<file path="src/rtl/writeback_queue.sv">
`default_nettype none
// ============================================================================
// Module   : writeback_queue
// Purpose  : Write-side companion of the register file. Buffers ALU results
//            in a small in-order FIFO and drives the single register-file
//            write port, oldest entry first. Writes to register 0 are
//            accepted but dropped, since that register is hardwired to zero.
//            A per-register "pending" vector lets hazard logic see which
//            registers still have a write in flight.
// Revision : 1.0 - initial release
// ----------------------------------------------------------------------------
// Ports
//   clk        in   single clock, all state updates on rising edge
//   rst_n      in   synchronous active-low reset
//   in_valid   in   producer offers a result
//   in_ready   out  queue can accept a result (registered state + rst_n only)
//   in_rd      in   destination register index
//   in_data    in   result value
//   RegWrite   out  register-file write enable (queue not empty)
//   WriteAddr  out  register-file write index (head entry, 0 when empty)
//   WriteData  out  register-file write data  (head entry, 0 when empty)
//   wr_stall   in   register-file write port busy this cycle
//   pending    out  bit r set = a write to register r is still queued
//   count      out  number of queued entries
// ============================================================================
module writeback_queue #(
   parameter int DEPTH  = 4,
   parameter int DATA_W = 32,
   parameter int ADDR_W = 5
) (
   input  logic                      clk,
   input  logic                      rst_n,
   input  logic                      in_valid,
   output logic                      in_ready,
   input  logic [ADDR_W-1:0]         in_rd,
   input  logic [DATA_W-1:0]         in_data,
   output logic                      RegWrite,
   output logic [ADDR_W-1:0]         WriteAddr,
   output logic [DATA_W-1:0]         WriteData,
   input  logic                      wr_stall,
   output logic [(2**ADDR_W)-1:0]    pending,
   output logic [$clog2(DEPTH):0]    count
);

   localparam int c_PTR_W = $clog2(DEPTH);
   localparam int c_CNT_W = c_PTR_W + 1;
   localparam int c_NREG  = 2**ADDR_W;
   localparam logic [c_CNT_W-1:0] c_DEPTH = c_CNT_W'(DEPTH);

   // -------------------------------------------------------------------------
   // Queue state
   // -------------------------------------------------------------------------
   logic [ADDR_W-1:0]  addr_q [DEPTH];
   logic [DATA_W-1:0]  data_q [DEPTH];
   logic [DEPTH-1:0]   valid_q, valid_d;
   logic [c_PTR_W-1:0] head_q,  head_d;
   logic [c_PTR_W-1:0] tail_q,  tail_d;
   logic [c_CNT_W-1:0] count_q, count_d;

   logic w_full;
   logic w_accept;
   logic w_enq;
   logic w_deq;
   logic w_nonempty;

   assign w_full     = (count_q == c_DEPTH);
   assign w_nonempty = (count_q != '0);

   // Readiness depends only on registered occupancy and reset, so a full
   // queue refuses a result even on a cycle where it is also draining.
   assign in_ready = rst_n & ~w_full;
   assign w_accept = in_valid & in_ready;

   // Register 0 is never written: complete the handshake but store nothing.
   assign w_enq = w_accept & (in_rd != '0);

   // wr_stall is meaningless while empty; the nonempty term masks it.
   assign w_deq = w_nonempty & ~wr_stall;

   // -------------------------------------------------------------------------
   // Next-state logic for pointers, occupancy and entry valid bits
   // -------------------------------------------------------------------------
   always_comb begin
      head_d  = head_q;
      tail_d  = tail_q;
      count_d = count_q;
      valid_d = valid_q;

      if (w_deq) begin
         valid_d[head_q] = 1'b0;
         head_d          = head_q + 1'b1;   // power-of-two depth wraps naturally
      end

      // Enqueue can only happen when not full, so tail never equals a live
      // head slot here and the clear above cannot be overridden wrongly.
      if (w_enq) begin
         valid_d[tail_q] = 1'b1;
         tail_d          = tail_q + 1'b1;
      end

      case ({w_enq, w_deq})
         2'b10:   count_d = count_q + 1'b1;
         2'b01:   count_d = count_q - 1'b1;
         default: count_d = count_q;
      endcase
   end

   always_ff @(posedge clk) begin
      if (!rst_n) begin
         head_q  <= '0;
         tail_q  <= '0;
         count_q <= '0;
         valid_q <= '0;
      end else begin
         head_q  <= head_d;
         tail_q  <= tail_d;
         count_q <= count_d;
         valid_q <= valid_d;
      end
   end

   // Payload storage needs no reset: slots are only observed while valid.
   always_ff @(posedge clk) begin
      if (w_enq) begin
         addr_q[tail_q] <= in_rd;
         data_q[tail_q] <= in_data;
      end
   end

   // -------------------------------------------------------------------------
   // Register-file write port: head entry, forced to zero when empty
   // -------------------------------------------------------------------------
   assign RegWrite  = w_nonempty;
   assign WriteAddr = w_nonempty ? addr_q[head_q] : '0;
   assign WriteData = w_nonempty ? data_q[head_q] : '0;
   assign count     = count_q;

   // -------------------------------------------------------------------------
   // Pending vector: OR of per-entry index matches over live entries only.
   // Duplicate writes to one register keep the bit set until the last one
   // leaves, because every live match contributes.
   // -------------------------------------------------------------------------
   generate
      for (genvar r = 0; r < c_NREG; r++) begin : g_pend
         if (r == 0) begin : g_zero
            assign pending[r] = 1'b0;
         end else begin : g_reg
            logic [DEPTH-1:0] w_hit;
            for (genvar e = 0; e < DEPTH; e++) begin : g_ent
               assign w_hit[e] = valid_q[e] & (addr_q[e] == ADDR_W'(r));
            end
            assign pending[r] = |w_hit;
         end
      end
   endgenerate

endmodule
`default_nettype wire

</file>
<file path="config.mk">
export PLATFORM = asap7
export DESIGN_NAME = writeback_queue
export DESIGN_NICKNAME = d
export VERILOG_FILES = /design/src/rtl/writeback_queue.sv
export SDC_FILE = /design/constraint.sdc
export NUM_CORES = 1
export LEC_CHECK = 0
export ABC_CLOCK_PERIOD_IN_PS = 840
export BUFFER_PORTS_ARGS = -buffer_cell BUFx2_ASAP7_75t_R
export CAP_MARGIN = 20
export CORE_ASPECT_RATIO = 2
export CORE_UTILIZATION = 34
export CORNER = TC
export CTS_CLUSTER_SIZE = 20
export DETAILED_ROUTE_END_ITERATION = 10
export PLACE_DENSITY_LB_ADDON = 0.25
export SLEW_MARGIN = 20
export SYNTH_ARGS = -nofsm -noshare
export SYNTH_HDL_FRONTEND = slang
export SYNTH_SLANG_ARGS = --single-unit
</file>
<file path="constraint.sdc">
# times in ps, capacitances in fF
create_clock -name clk -period 840 [get_ports clk]
set_input_delay 168 -clock clk [delete_from_list [all_inputs] [get_ports clk]]
set_output_delay 168 -clock clk [all_outputs]
set_load 1 [all_outputs]
</file>
==> results of run 1 <==
==> final cells by class <==
| type | count | share of cell area [%] |
|---|---|---|
| timing repair buffer | 124 | 7.140 |
| clock inverter | 10 | 1.020 |
| tie | 1 | 0.03155 |
| multi-input combinational | 649 | 45.90 |
| tap | 196 | 4.122 |
| sequential | 161 | 33.88 |
| clock buffer | 22 | 4.974 |
| inverter | 93 | 2.934 |
==> metrics by stage <==
step | hold slack, ps | setup slack (ps) | utilization [%] | instances
global route | 73.21 | 223.5 | 39.29 | 1256
detailed placement | 71.60 | 315.5 | 36.75 | 1222
finish | 71.44 | 249.8 | 39.29 | 1256
CTS | 71.19 | 241.9 | 39.11 | 1254
floorplan | 68.92 | 452.4 | - | 976
global placement | 71.68 | 318.1 | 36.75 | 1222
==> sequential cells by signal, indices dropped and copies added, names as in the netlist, named ones only <==
register  cells
data_q      128
addr_q       20
valid_q       4
count         3
head_q        2
tail_q        2
==> Yosys cell counts (all sizes together) <==
master,count
AO32,32
NAND3,1
XNOR2,4
TIELO,1
NOR2,163
AO221,29
DFFHQN,161
OA211,75
OR3,4
AO21,149
AND4,4
OA21,45
OR2,3
AND3,40
OR5,1
NAND2,78
AOI21,1
INV,93
BUF,72
AND2,20
==> layer usage <==
| metal | global-route usage [%] | routed length [um] | vias up |
|---|---|---|---|
| M4 | 2.389 | 213 | 132 |
| M6 | 0.01459 | 1 | 3 |
| M3 | 17.02 | 1480 | 446 |
| M5 | 4.369 | 210 | 3 |
| M1 | - | - | 3498 |
| M7 | 0.1764 | 7 | - |
| M2 | 14.70 | 997 | 4632 |
==> cell families (layout without fill, tap and decap cells) <==
| family | count (synthesis) | count (layout) | share of synthesized area (%) |
|---|---|---|---|
| compound gates | 331 | 331 | 29.00 |
| simple gates | 314 | 314 | 22.72 |
| buf+inv | 165 | 249 | 9.180 |
| flops | 161 | 161 | 38.54 |
| xor+xnor | 4 | 4 | 0.5266 |
| other cells | 1 | 1 | 0.03591 |
==> worst reg2reg max path: cells and delay by family (launching register included) <==
family | cells | stage delay, ps
AO/OA/AOI/OAI | 2 | 79
buffers and inverters | 1 | 68
flip-flops | 1 | 64
AND/OR/NAND/NOR | 3 | 169
==> cells in the final DEF (no fill, tap or decap), types with 37 or more instances in the layout <==
master    netlist  final
BUFx2          48    114
INVx1          93     93
NOR2x1        163    163
DFFHQNx1      161    160
AO21x1         89     89
NAND2x1        78     78
AO21x2         60     60
OA21x2         45     45
AND3x1         37     37
OA211x2        75     75
==> power groups by stage <==
stage          Combinational (mW)  Clock (mW)  Sequential (mW)
2_1_floorplan               0.245           0            0.386
3_3_place_gp                0.281           0            0.401
3_5_place_dp                0.283           0            0.402
4_1_cts                     0.284       0.293            0.396
5_1_grt                     0.298       0.302            0.399
6_report                    0.281       0.289            0.395
==> path summary, 6_finish.rpt <==
kind / slack [ps] / to / startpoint
min: 71 / data_q[3][4]$_DFFE_PP_ / data_q[3][4]$_DFFE_PP_
min reg2reg: 71 / data_q[3][4]$_DFFE_PP_ / data_q[3][4]$_DFFE_PP_
max: 250 / WriteData[12] / flip-flop
max reg2reg: 453 / data_q[0][21]$_DFFE_PP_ / count[1]$_SDFFE_PN0P_
==> reports/results.txt, run 1 <==
The flow ran to the end, and the final reports show no timing, DRC or antenna violations. Combinational logic burns 29.1% of the power. The post-route setup TNS came out at 0 ps. Dividing the final minimum period by the clock period gives 70.27%. The synthesized design contains 161 register bits. At the end of routability-driven placement, the weighted congestion stood at 0.6326. Headroom to the max-slew limit came out at 41.16%. Summing the sequential cell areas from Yosys gives 38.54% of the chip area. The clock net in this run drives a total of 161 sinks.

Static timing analysis puts the maximum clock frequency at 1694 MHz. The count of buffers added on input and output ports is 113. The number of cell rows is 98, and the H-tree depth is 4.

Ranked by total cell area, the synthesized netlist is headed by DFFHQNx1, NOR2x1, OA211x2. The critical path contains buffers and inverters numbering 2 combined. 0 antenna diodes ended up in the layout.

TritonCTS built the clock tree. Traced cell by cell, the critical path runs through BUFx3 > NAND2x1 > OA211x2 > OA21x2 > BUFx2. The number of distinct library cells after synthesis is 26, and the total area of sequential cells is 46.98 um^2. Initial standard-cell utilization of the core: 34.52%.

The number of failing hold endpoints at the final stage is 0. The switching part of the total power came out at 30.23%. Across the routed clock network, the largest skew measured is 6.735 ps.

After global routing the overflow that remains totals 0. 115 I/O pins were placed. The run gives 4 as the number of optimization iterations in the first detailed-route pass. The biggest area contributor in the post-synthesis netlist is DFFHQNx1. Count of buffers added by post-CTS timing repair for setup: 0. For this run, the post-layout net count is 1088. The first global-routing pass estimated 4302 um of wire. Across the run, the number of max-cap violations was 0.

For the largest net degree at the start of global routing, the log shows 69. The total standard cell area after synthesis is 121.8 um^2, and the areal power density over the cells is 6966 mW/mm^2. Dividing the detail-routed wire length by the instance count gives 2.318 um. The cell sitting at the root of the clock tree is a BUFx8. The largest single stage delay on the critical path is 132 ps. The worst hold path passes through 2 cells.

The synthesized design devotes to its leading area cell type 38.54% of total area. The post-cts resize count is 0. The tools report the placement-stage cell area as 129.7 um^2. The setup path with the least slack is of type flip-flop to output port. The kind of cell with the highest combined delay along the critical path is flip-flops. The via count was 8714; the minimum clock period was 590.2 ps. The core area is 352.9 um^2. Power comes to 0.9658 mW. Die width: 15.38 um.

The global-route usage over all layers was 7.936%. The total non-filler cell area in the finished layout came out at 138.7 um^2. Per report_power, the sequential group accounts for 40.9% of the total. From synthesis to final layout, the design area changed by 13.82%.

The net count after synthesis is 1017, and the total internal power is 0.6737 mW. The layout has 1796 filler cells. The nature of the critical path startpoint is a flip-flop. The master of the slowest instance on the critical path is DFFHQNx3. The logic depth of the worst setup path including buffers came out at 5.

The via count of the first global-routing pass was 8129; the endpoint required time on the critical path was 672 ps. In the routed design, unresolved DRC markers number 0. The largest fanout of any net on the critical path is 51, and the reported leakage power is 122.4 nW. The via count normalized by instance count was 6.938. After detailed routing, the total wire length is 2911 um. For the Yosys warning count, the log shows 1. Setup violations remaining at the end of the flow were counted as 0. The arrival time of data at the critical path endpoint is 422 ps.

For the overall die area, the log shows 442.6 um^2. At the pin with the least slew margin, the transition time is 188.3 ps. The post-synthesis average cell area is 0.1248 um^2.

Clock input transition at the sequential cells of the worst setup and hold paths: 13 ps. The maximum vdd drop came out at 2.239 mV. Type of the tightest min-delay check: flip-flop to flip-flop. Endpoint kind of the worst setup timing path: an output port. The worst register-to-register path has a depth of 6. The fraction of layout cells with a size suffix above 1 is 34.62%, and the count of pins over their slew limit is 0. The detailed router finished its first iteration with 201 violations. The clock passes through at most 2 buffers. The die is 28.77 um tall.

The multi-input combinational cells in the finished layout cover a total of 63.64 um^2. For the worst-skew pair, the clock arrives at the later sink with an insertion delay of 80 ps. The HPWL after detailed placement was 2011 um.

Synthesis produced 976 cells. The number of buffers added by the clock tree synthesis step was 17; the remaining antenna violation count after routing was 0. Setup repair after global routing left no endpoint under its margin. Switching power summed over all nets: 0.2919 mW. The number of hold buffers added after CTS was 0.

In this run, the clock network consumes 30.0% of the power.
Note: power is estimated with default switching activity, not from simulation.
==> run 2, diff against run 1 <==
ABC_CLOCK_PERIOD_IN_PS = 480   (was 840)
clock period = 480 ps   (was 840 ps; I/O delays follow)
==> reports/results.txt, run 2 (synthesis results as in run 1) <==
The tools report the fraction of the core area covered by cells at the end of the flow as 39.45% (was 39.29%). Total instance count after detailed placement: 1236 (was 1222). The via count normalized by instance count is 6.896 (was 6.938).

Chain of cells forming the critical path: BUFx6f > OA211x2 > OA21x2 > BUFx2 (was BUFx3 > NAND2x1 > OA211x2 > OA21x2 > BUFx2). The fraction of power consumed by sequential logic was 40.4% (was 40.9%); the worst-skew pair later-pin latency was 79 ps (was 80 ps). The count of buffers added by post-CTS timing repair for setup is 0 (unchanged), and the overall die area is 442.6 um^2 (unchanged). The run gives 98 (unchanged) as the number of cell rows. TritonCTS built the clock tree.

The part of the cycle the worst path needs is 95.87%. The tools report the count of pins over their slew limit as 0 (unchanged). The master of the slowest instance on the critical path was DFFHQNx3 (unchanged). Static timing analysis puts the maximum clock frequency at 2173 MHz. Number of failing hold endpoints at the final stage: 0 (unchanged).

Type of the tightest min-delay check: input port to flip-flop (was flip-flop to flip-flop). The flow ran to the end, and the final reports show no timing, DRC or antenna violations. The clock sink count was 161 (unchanged).

The tools report the global-route wire length before repair as 4329 um (was 4302 um). The height of the die was 28.77 um (unchanged); the minimum clock period was 460.2 ps. Registers with the highest flip-flop counts: data_q x128, addr_q x20, valid_q x4 (unchanged).

The cell family contributing the most delay on the critical path was flip-flops (unchanged). Combinational share of power: 29.6% (was 29.1%). The slew at the pin closest to its max-slew limit works out to 138.2 ps (was 188.3 ps). The number of setup violations in the final report was 0 (unchanged); the worst-case headroom to the max-slew limit was 56.80% (was 41.16%). The number of placed I/O pins is 115 (unchanged).

Most frequent cells in the layout: NOR2x1, DFFHQNx1, BUFx2, INVx1, AO21x1 (unchanged). Largest net degree at the start of global routing: 57 (was 69). The tools report the DRC violation total after the first TritonRoute iteration as 186 (was 201). Delay of the slowest cell on the worst path: 98 ps (was 132 ps). Switching power summed over all nets: 0.4954 mW (was 0.2919 mW). The sum of routed wire length over all layers was 2901 um (was 2911 um). The total internal power is 1.202 mW (was 0.6737 mW).

The total of max-cap violations is 0 (unchanged). For the number of optimization iterations in the first detailed-route pass, the log shows 4 (unchanged). The post-layout instance count excluding filler cells is 1268 (was 1256), and the switching part of the total power is 29.19% (was 30.23%). The leading cell type in the layout, fill and taps excluded was NOR2x1 (unchanged). The arrival time of data at the critical path endpoint was 364 ps (was 422 ps). The tools report the core area as 352.9 um^2 (unchanged). Setup repair after global routing left no endpoint under its margin.

The reported leakage power is 123.9 nW (was 122.4 nW), and the die width is 15.38 um (unchanged). The HPWL after detailed placement is 2113 um (was 2011 um), and the per-cell routed wire length is 2.288 um (was 2.318 um). The final weighted congestion in routability-driven placement is 0.6183 (was 0.6326).

The post-route setup TNS came out at 0 ps (unchanged). Register bank with the most flops: data_q (unchanged). The clock tree root driver cell was BUFx8 (unchanged). Critical path start-end classification: flip-flop to output port (unchanged). The run gives 7.987% (was 7.936%) as the global-route usage over all layers. The areal power density over the cells is 12190 mW/mm^2 (was 6966 mW/mm^2), and the total grt overflow is 0 (unchanged). The logic depth of the worst register-to-register path was 6 (unchanged); the number of buffers added by the clock tree synthesis step was 17 (unchanged).

The fraction of layout cells with a size suffix above 1 was 35.35% (was 34.62%). The maximum vdd drop is 3.570 mV (was 2.239 mV). The clock input transition at the sequential cells of the worst setup and hold paths was 13 ps (about the same); the portion of total power attributed to the clock network was 30.0% (about the same). Number of buffers inserted for hold repair after clock tree synthesis: 0 (unchanged). The via count of the first global-routing pass was 8293 (was 8129); the final setup skew was 6.154 ps (was 6.735 ps). The port buffer count came out at 113 (unchanged). The initial standard-cell utilization of the core was 34.52% (unchanged).

The remaining antenna violation count after routing came out at 0 (unchanged). The logs give 4 (unchanged) for the H-tree depth and 384 ps (was 672 ps) for the endpoint required time on the critical path. Number of nets at the end of the flow: 1100 (was 1088). The area added between synthesis and finish was 14.30% (was 13.82%). Logic depth of the worst setup path including buffers: 4 (was 5). Nature of the critical path startpoint: a flip-flop (unchanged). The number of cells traversed by the worst hold path is 2 (unchanged).

The number of design rule violations left after detail routing is 0 (unchanged), and the worst-case clock buffer depth is 2 (unchanged). The post-cts resize count is 0 (unchanged). The largest fanout of any net on the critical path is 56 (was 51). Flip-flop count of the largest register, all copies and words added: 128 (unchanged). The critical path buffer and inverter count is 2 (unchanged).

Endpoint kind of the worst setup timing path: an output port (unchanged). The tools report the number of antenna cells inserted as 0 (unchanged). For the via count, the log shows 8744 (was 8714).
[run 2: cell count changes in the layout (fill, tap and decap cells not counted), sizes merged]
cell     change
BUF         +18
INV          -4
CKINVDC      -2
[run 2: path summary, 6_finish.rpt]
check / from / endpoint / slack, ps
setup / recovery: flip-flop / WriteData[22] / 20
hold / removal: in_data[20] / data_q[1][20]$_DFFE_PP_ / 42
setup reg to reg: count[1]$_SDFFE_PN0P_ / data_q[1][19]$_DFFE_PP_ / 155
hold reg to reg: data_q[2][0]$_DFFE_PP_ / data_q[2][0]$_DFFE_PP_ / 72
[run 2: power groups by stage]
stage | combinational (mW) | clock, mW | sequential (mW)
floorplan | 0.428 | 0 | 0.675
detailed placement | 0.505 | 0 | 0.696
CTS | 0.507 | 0.516 | 0.685
global route | 0.531 | 0.529 | 0.693
global placement | 0.503 | 0 | 0.696
finish | 0.503 | 0.509 | 0.685
[run 2: through the flow]
step	power [mW]	setup WS (ps)	hold slack, ps	area, um^2
5_1_grt	1.753	19.59	38.59	139.2
4_1_cts	1.709	33.31	38.50	139.2
3_5_place_dp	1.201	86.76	71.25	131.3
2_1_floorplan	1.103	164.4	68.92	121.8
3_3_place_gp	1.200	87.38	71.46	131.3
6_report	1.697	19.81	42.17	139.2
[run 2: routing by layer]
layer	track usage [%]	wire length, um
M5	3.892	221
M6	0.01459	0
M2	14.28	942
M4	2.608	235
M3	17.69	1494
M7	0.3275	6
[run 2: cell type report]
type                            count  area (um^2)
Fill cell                        1769        213.7
Multi-Input combinational cell    649        63.64
Sequential cell                   161        46.98
Timing Repair Buffer              136        10.83
Clock buffer                       28        7.640
Tap cell                          196        5.715
Inverter                           93        4.068
Clock inverter                      4       0.3208
Tie cell                            1      0.04374
[run 2: worst reg2reg max path: cells and delay by family, from the launching register on]
| kind | cells | stage delay (ps) |
|---|---|---|
| DFF | 1 | 63 |
| buffers and inverters | 1 | 51 |
| and+or+nand+nor | 3 | 130 |
| AOI/OAI and AO/OA | 2 | 76 |
==> run 3, diff against run 2 <==
REMOVE_ABC_BUFFERS = 1   (was not set)
==> reports/results.txt, run 3 (synthesis results as in run 1) <==
The logs give 1094 (was 1100) for the number of nets at the end of the flow and 354 ps (was 364 ps) for the arrival time of data at the critical path endpoint. The largest fanout of any net on the critical path came out at 76 (was 56). Slew at the pin closest to its max-slew limit: 128.0 ps (was 138.2 ps). The hold slack is 41.42 ps (was 42.17 ps). Maximum vdd drop: 3.270 mV (was 3.570 mV). The number of antenna cells inserted is 0 (unchanged). The tools report the nature of the critical path startpoint as a flip-flop (unchanged). Fraction of layout cells with a size suffix above 1: 34.93% (was 35.35%).

The count of buffers added by post-CTS timing repair for setup was 0 (unchanged); the height of the die was 28.77 um (unchanged). The remaining antenna violation count after routing came out at 0 (unchanged). Post-cts resize count: 0 (unchanged). The areal power density over the cells was 12210 mW/mm^2 (was 12190 mW/mm^2). The logs give 4 (unchanged) for the number of optimization iterations in the first detailed-route pass and 115 (unchanged) for the number of placed I/O pins. The die width works out to 15.38 um (unchanged). Type of the tightest min-delay check: input port to flip-flop (unchanged). For the final setup skew, the log shows 6.932 ps (was 6.154 ps). The DRC violation total after the first TritonRoute iteration is 251 (was 186), and the maximum achievable frequency is 2223 MHz (was 2173 MHz).

The tools report the placement-stage cell area as 130.8 um^2 (was 131.3 um^2). The logs give 156 ps (was 155 ps) for the slack of the worst reg-to-reg path and 0 (unchanged) for the total grt overflow. TritonCTS built the clock tree. The sum of routed wire length over all layers is 2840 um (was 2901 um), and the per-cell routed wire length is 2.252 um (was 2.288 um).

Registers with the highest flip-flop counts: data_q x128, addr_q x20, valid_q x4 (unchanged). Total non-filler cell area in the finished layout: 138.6 um^2 (was 139.2 um^2). The port buffer count is 113 (unchanged). The reported leakage power was 122.6 nW (was 123.9 nW); the total power of the final layout was 1.692 mW (was 1.697 mW).

The largest net degree at the start of global routing was 77 (was 57). The endpoint required time on the critical path came out at 384 ps (about the same). Number of buffers inserted for hold repair after clock tree synthesis: 0 (unchanged). The worst-case headroom to the max-slew limit was 60.00% (was 56.80%); the HPWL after detailed placement was 1995 um (was 2113 um). The H-tree depth came out at 4 (unchanged). The overall die area came out at 442.6 um^2 (unchanged). The number of design rule violations left after detail routing was 0 (unchanged); the via count of the first global-routing pass was 8136 (was 8293).

The global-route usage over all layers is 7.828% (was 7.987%). For the number of setup violations in the final report, the log shows 0 (unchanged). The tools report the endpoint kind of the worst setup timing path as an output port (unchanged). The tools report the core area as 352.9 um^2 (unchanged).

The critical path start-end classification was flip-flop to output port (unchanged). The via count normalized by instance count is 6.958 (was 6.896). Most frequent cells in the layout: NOR2x1, DFFHQNx1, BUFx2, INVx1, AO21x1 (unchanged).

The tools report the total of fill cells in the finished design as 1787 (was 1769). The register bank with the most flops is data_q (unchanged). The total of max-cap violations came out at 0 (unchanged). The run gives 4272 um (was 4329 um) as the global-route wire length before repair. The initial standard-cell utilization of the core is 34.52% (unchanged). For the worst-case clock buffer depth, the log shows 2 (unchanged). The area added between synthesis and finish works out to 13.75% (was 14.30%). The worst-skew pair later-pin latency is 80 ps (was 79 ps). The minimum clock period was 449.7 ps (was 460.2 ps); the number of failing hold endpoints at the final stage was 0 (unchanged). The part of the cycle the worst path needs is 93.70% (was 95.87%). The via count was 8774 (was 8744); the clock sink count was 161 (unchanged). The flip-flop count of the largest register, all copies and words added came out at 128 (unchanged). The count of pins over their slew limit is 0 (unchanged), and the final weighted congestion in routability-driven placement is 0.6175 (was 0.6183).

Setup repair after global routing left no endpoint under its margin. The clock input transition at the sequential cells of the worst setup and hold paths was 14 ps (was 13 ps). The leading cell type in the layout, fill and taps excluded is NOR2x1 (unchanged). Clock tree root driver cell: BUFx8 (unchanged). The number of buffers added by the clock tree synthesis step was 17 (unchanged). The number of cell rows was 98 (unchanged). The flow ran to the end, and the final reports show no timing, DRC or antenna violations.
run 3: cell types whose count changed in the layout (fill, tap and decap cells not counted):
cell / before / now
BUFx2: 117 / 114
BUFx3: 13 / 8
BUFx4f: 1 / 2
INVx6: 0 / 2
INVx5: 1 / 3
BUFx6f: 10 / 8
INVx3: 3 / 2
BUFx10: 3 / 2
run 3: worst paths after layout:
path / endpoint / startpoint / depth (start not counted)
max reg2reg: data_q[0][24]$_DFFE_PP_ / count[1]$_SDFFE_PN0P_ / 6
min: data_q[2][9]$_DFFE_PP_ / in_data[9] / 2
min reg2reg: data_q[3][12]$_DFFE_PP_ / data_q[3][12]$_DFFE_PP_ / 2
max: WriteData[21] / flip-flop / 4
run 3: routing by layer:
metal / routed length [um] / share of wire (%) / GRT usage [%]
M3: 1480 / 52 / 17.33
M7: 0 / 0 / 0
M6: 0 / 0 / 0
M2: 971 / 34 / 14.52
M4: 217 / 7.6 / 2.681
M5: 170 / 6.0 / 3.387
run 3: area by class of cell:
type | count | area [um^2] | share of cell area [%]
multi-input combinational | 649 | 63.64 | 45.93
sequential | 161 | 46.98 | 33.90
timing repair buffer | 130 | 10.31 | 7.439
clock buffer | 24 | 7.130 | 5.145
tap | 196 | 5.715 | 4.125
inverter | 93 | 4.068 | 2.936
clock inverter | 7 | 0.6853 | 0.4945
tie | 1 | 0.04374 | 0.03157
run 3: where the power goes:
| part | internal, mW | switching, mW |
|---|---|---|
| Clock | 0.324 | 0.179 |
| Sequential | 0.583 | 0.103 |
| Combinational | 0.280 | 0.224 |
| Total | 1.19 | 0.505 |
run 3: per-stage QoR:
step / cells / setup TNS (ps) / setup slack [ps] / util [%]
2_1_floorplan: 904 / -10184 / -246.7 / -
3_3_place_gp: 1230 / 0 / 92.79 / 37.05
3_5_place_dp: 1230 / 0 / 94.30 / 37.05
4_1_cts: 1261 / 0 / 35.09 / 39.26
5_1_grt: 1261 / 0 / 24.40 / 39.26
6_report: 1261 / 0 / 30.25 / 39.26
run 3: worst max-delay path: stages, from the launching register on:
cell	delay, ps
DFFHQNx3	95
BUFx10	51
OA211x2	55
OA21x2	25
BUFx2	19
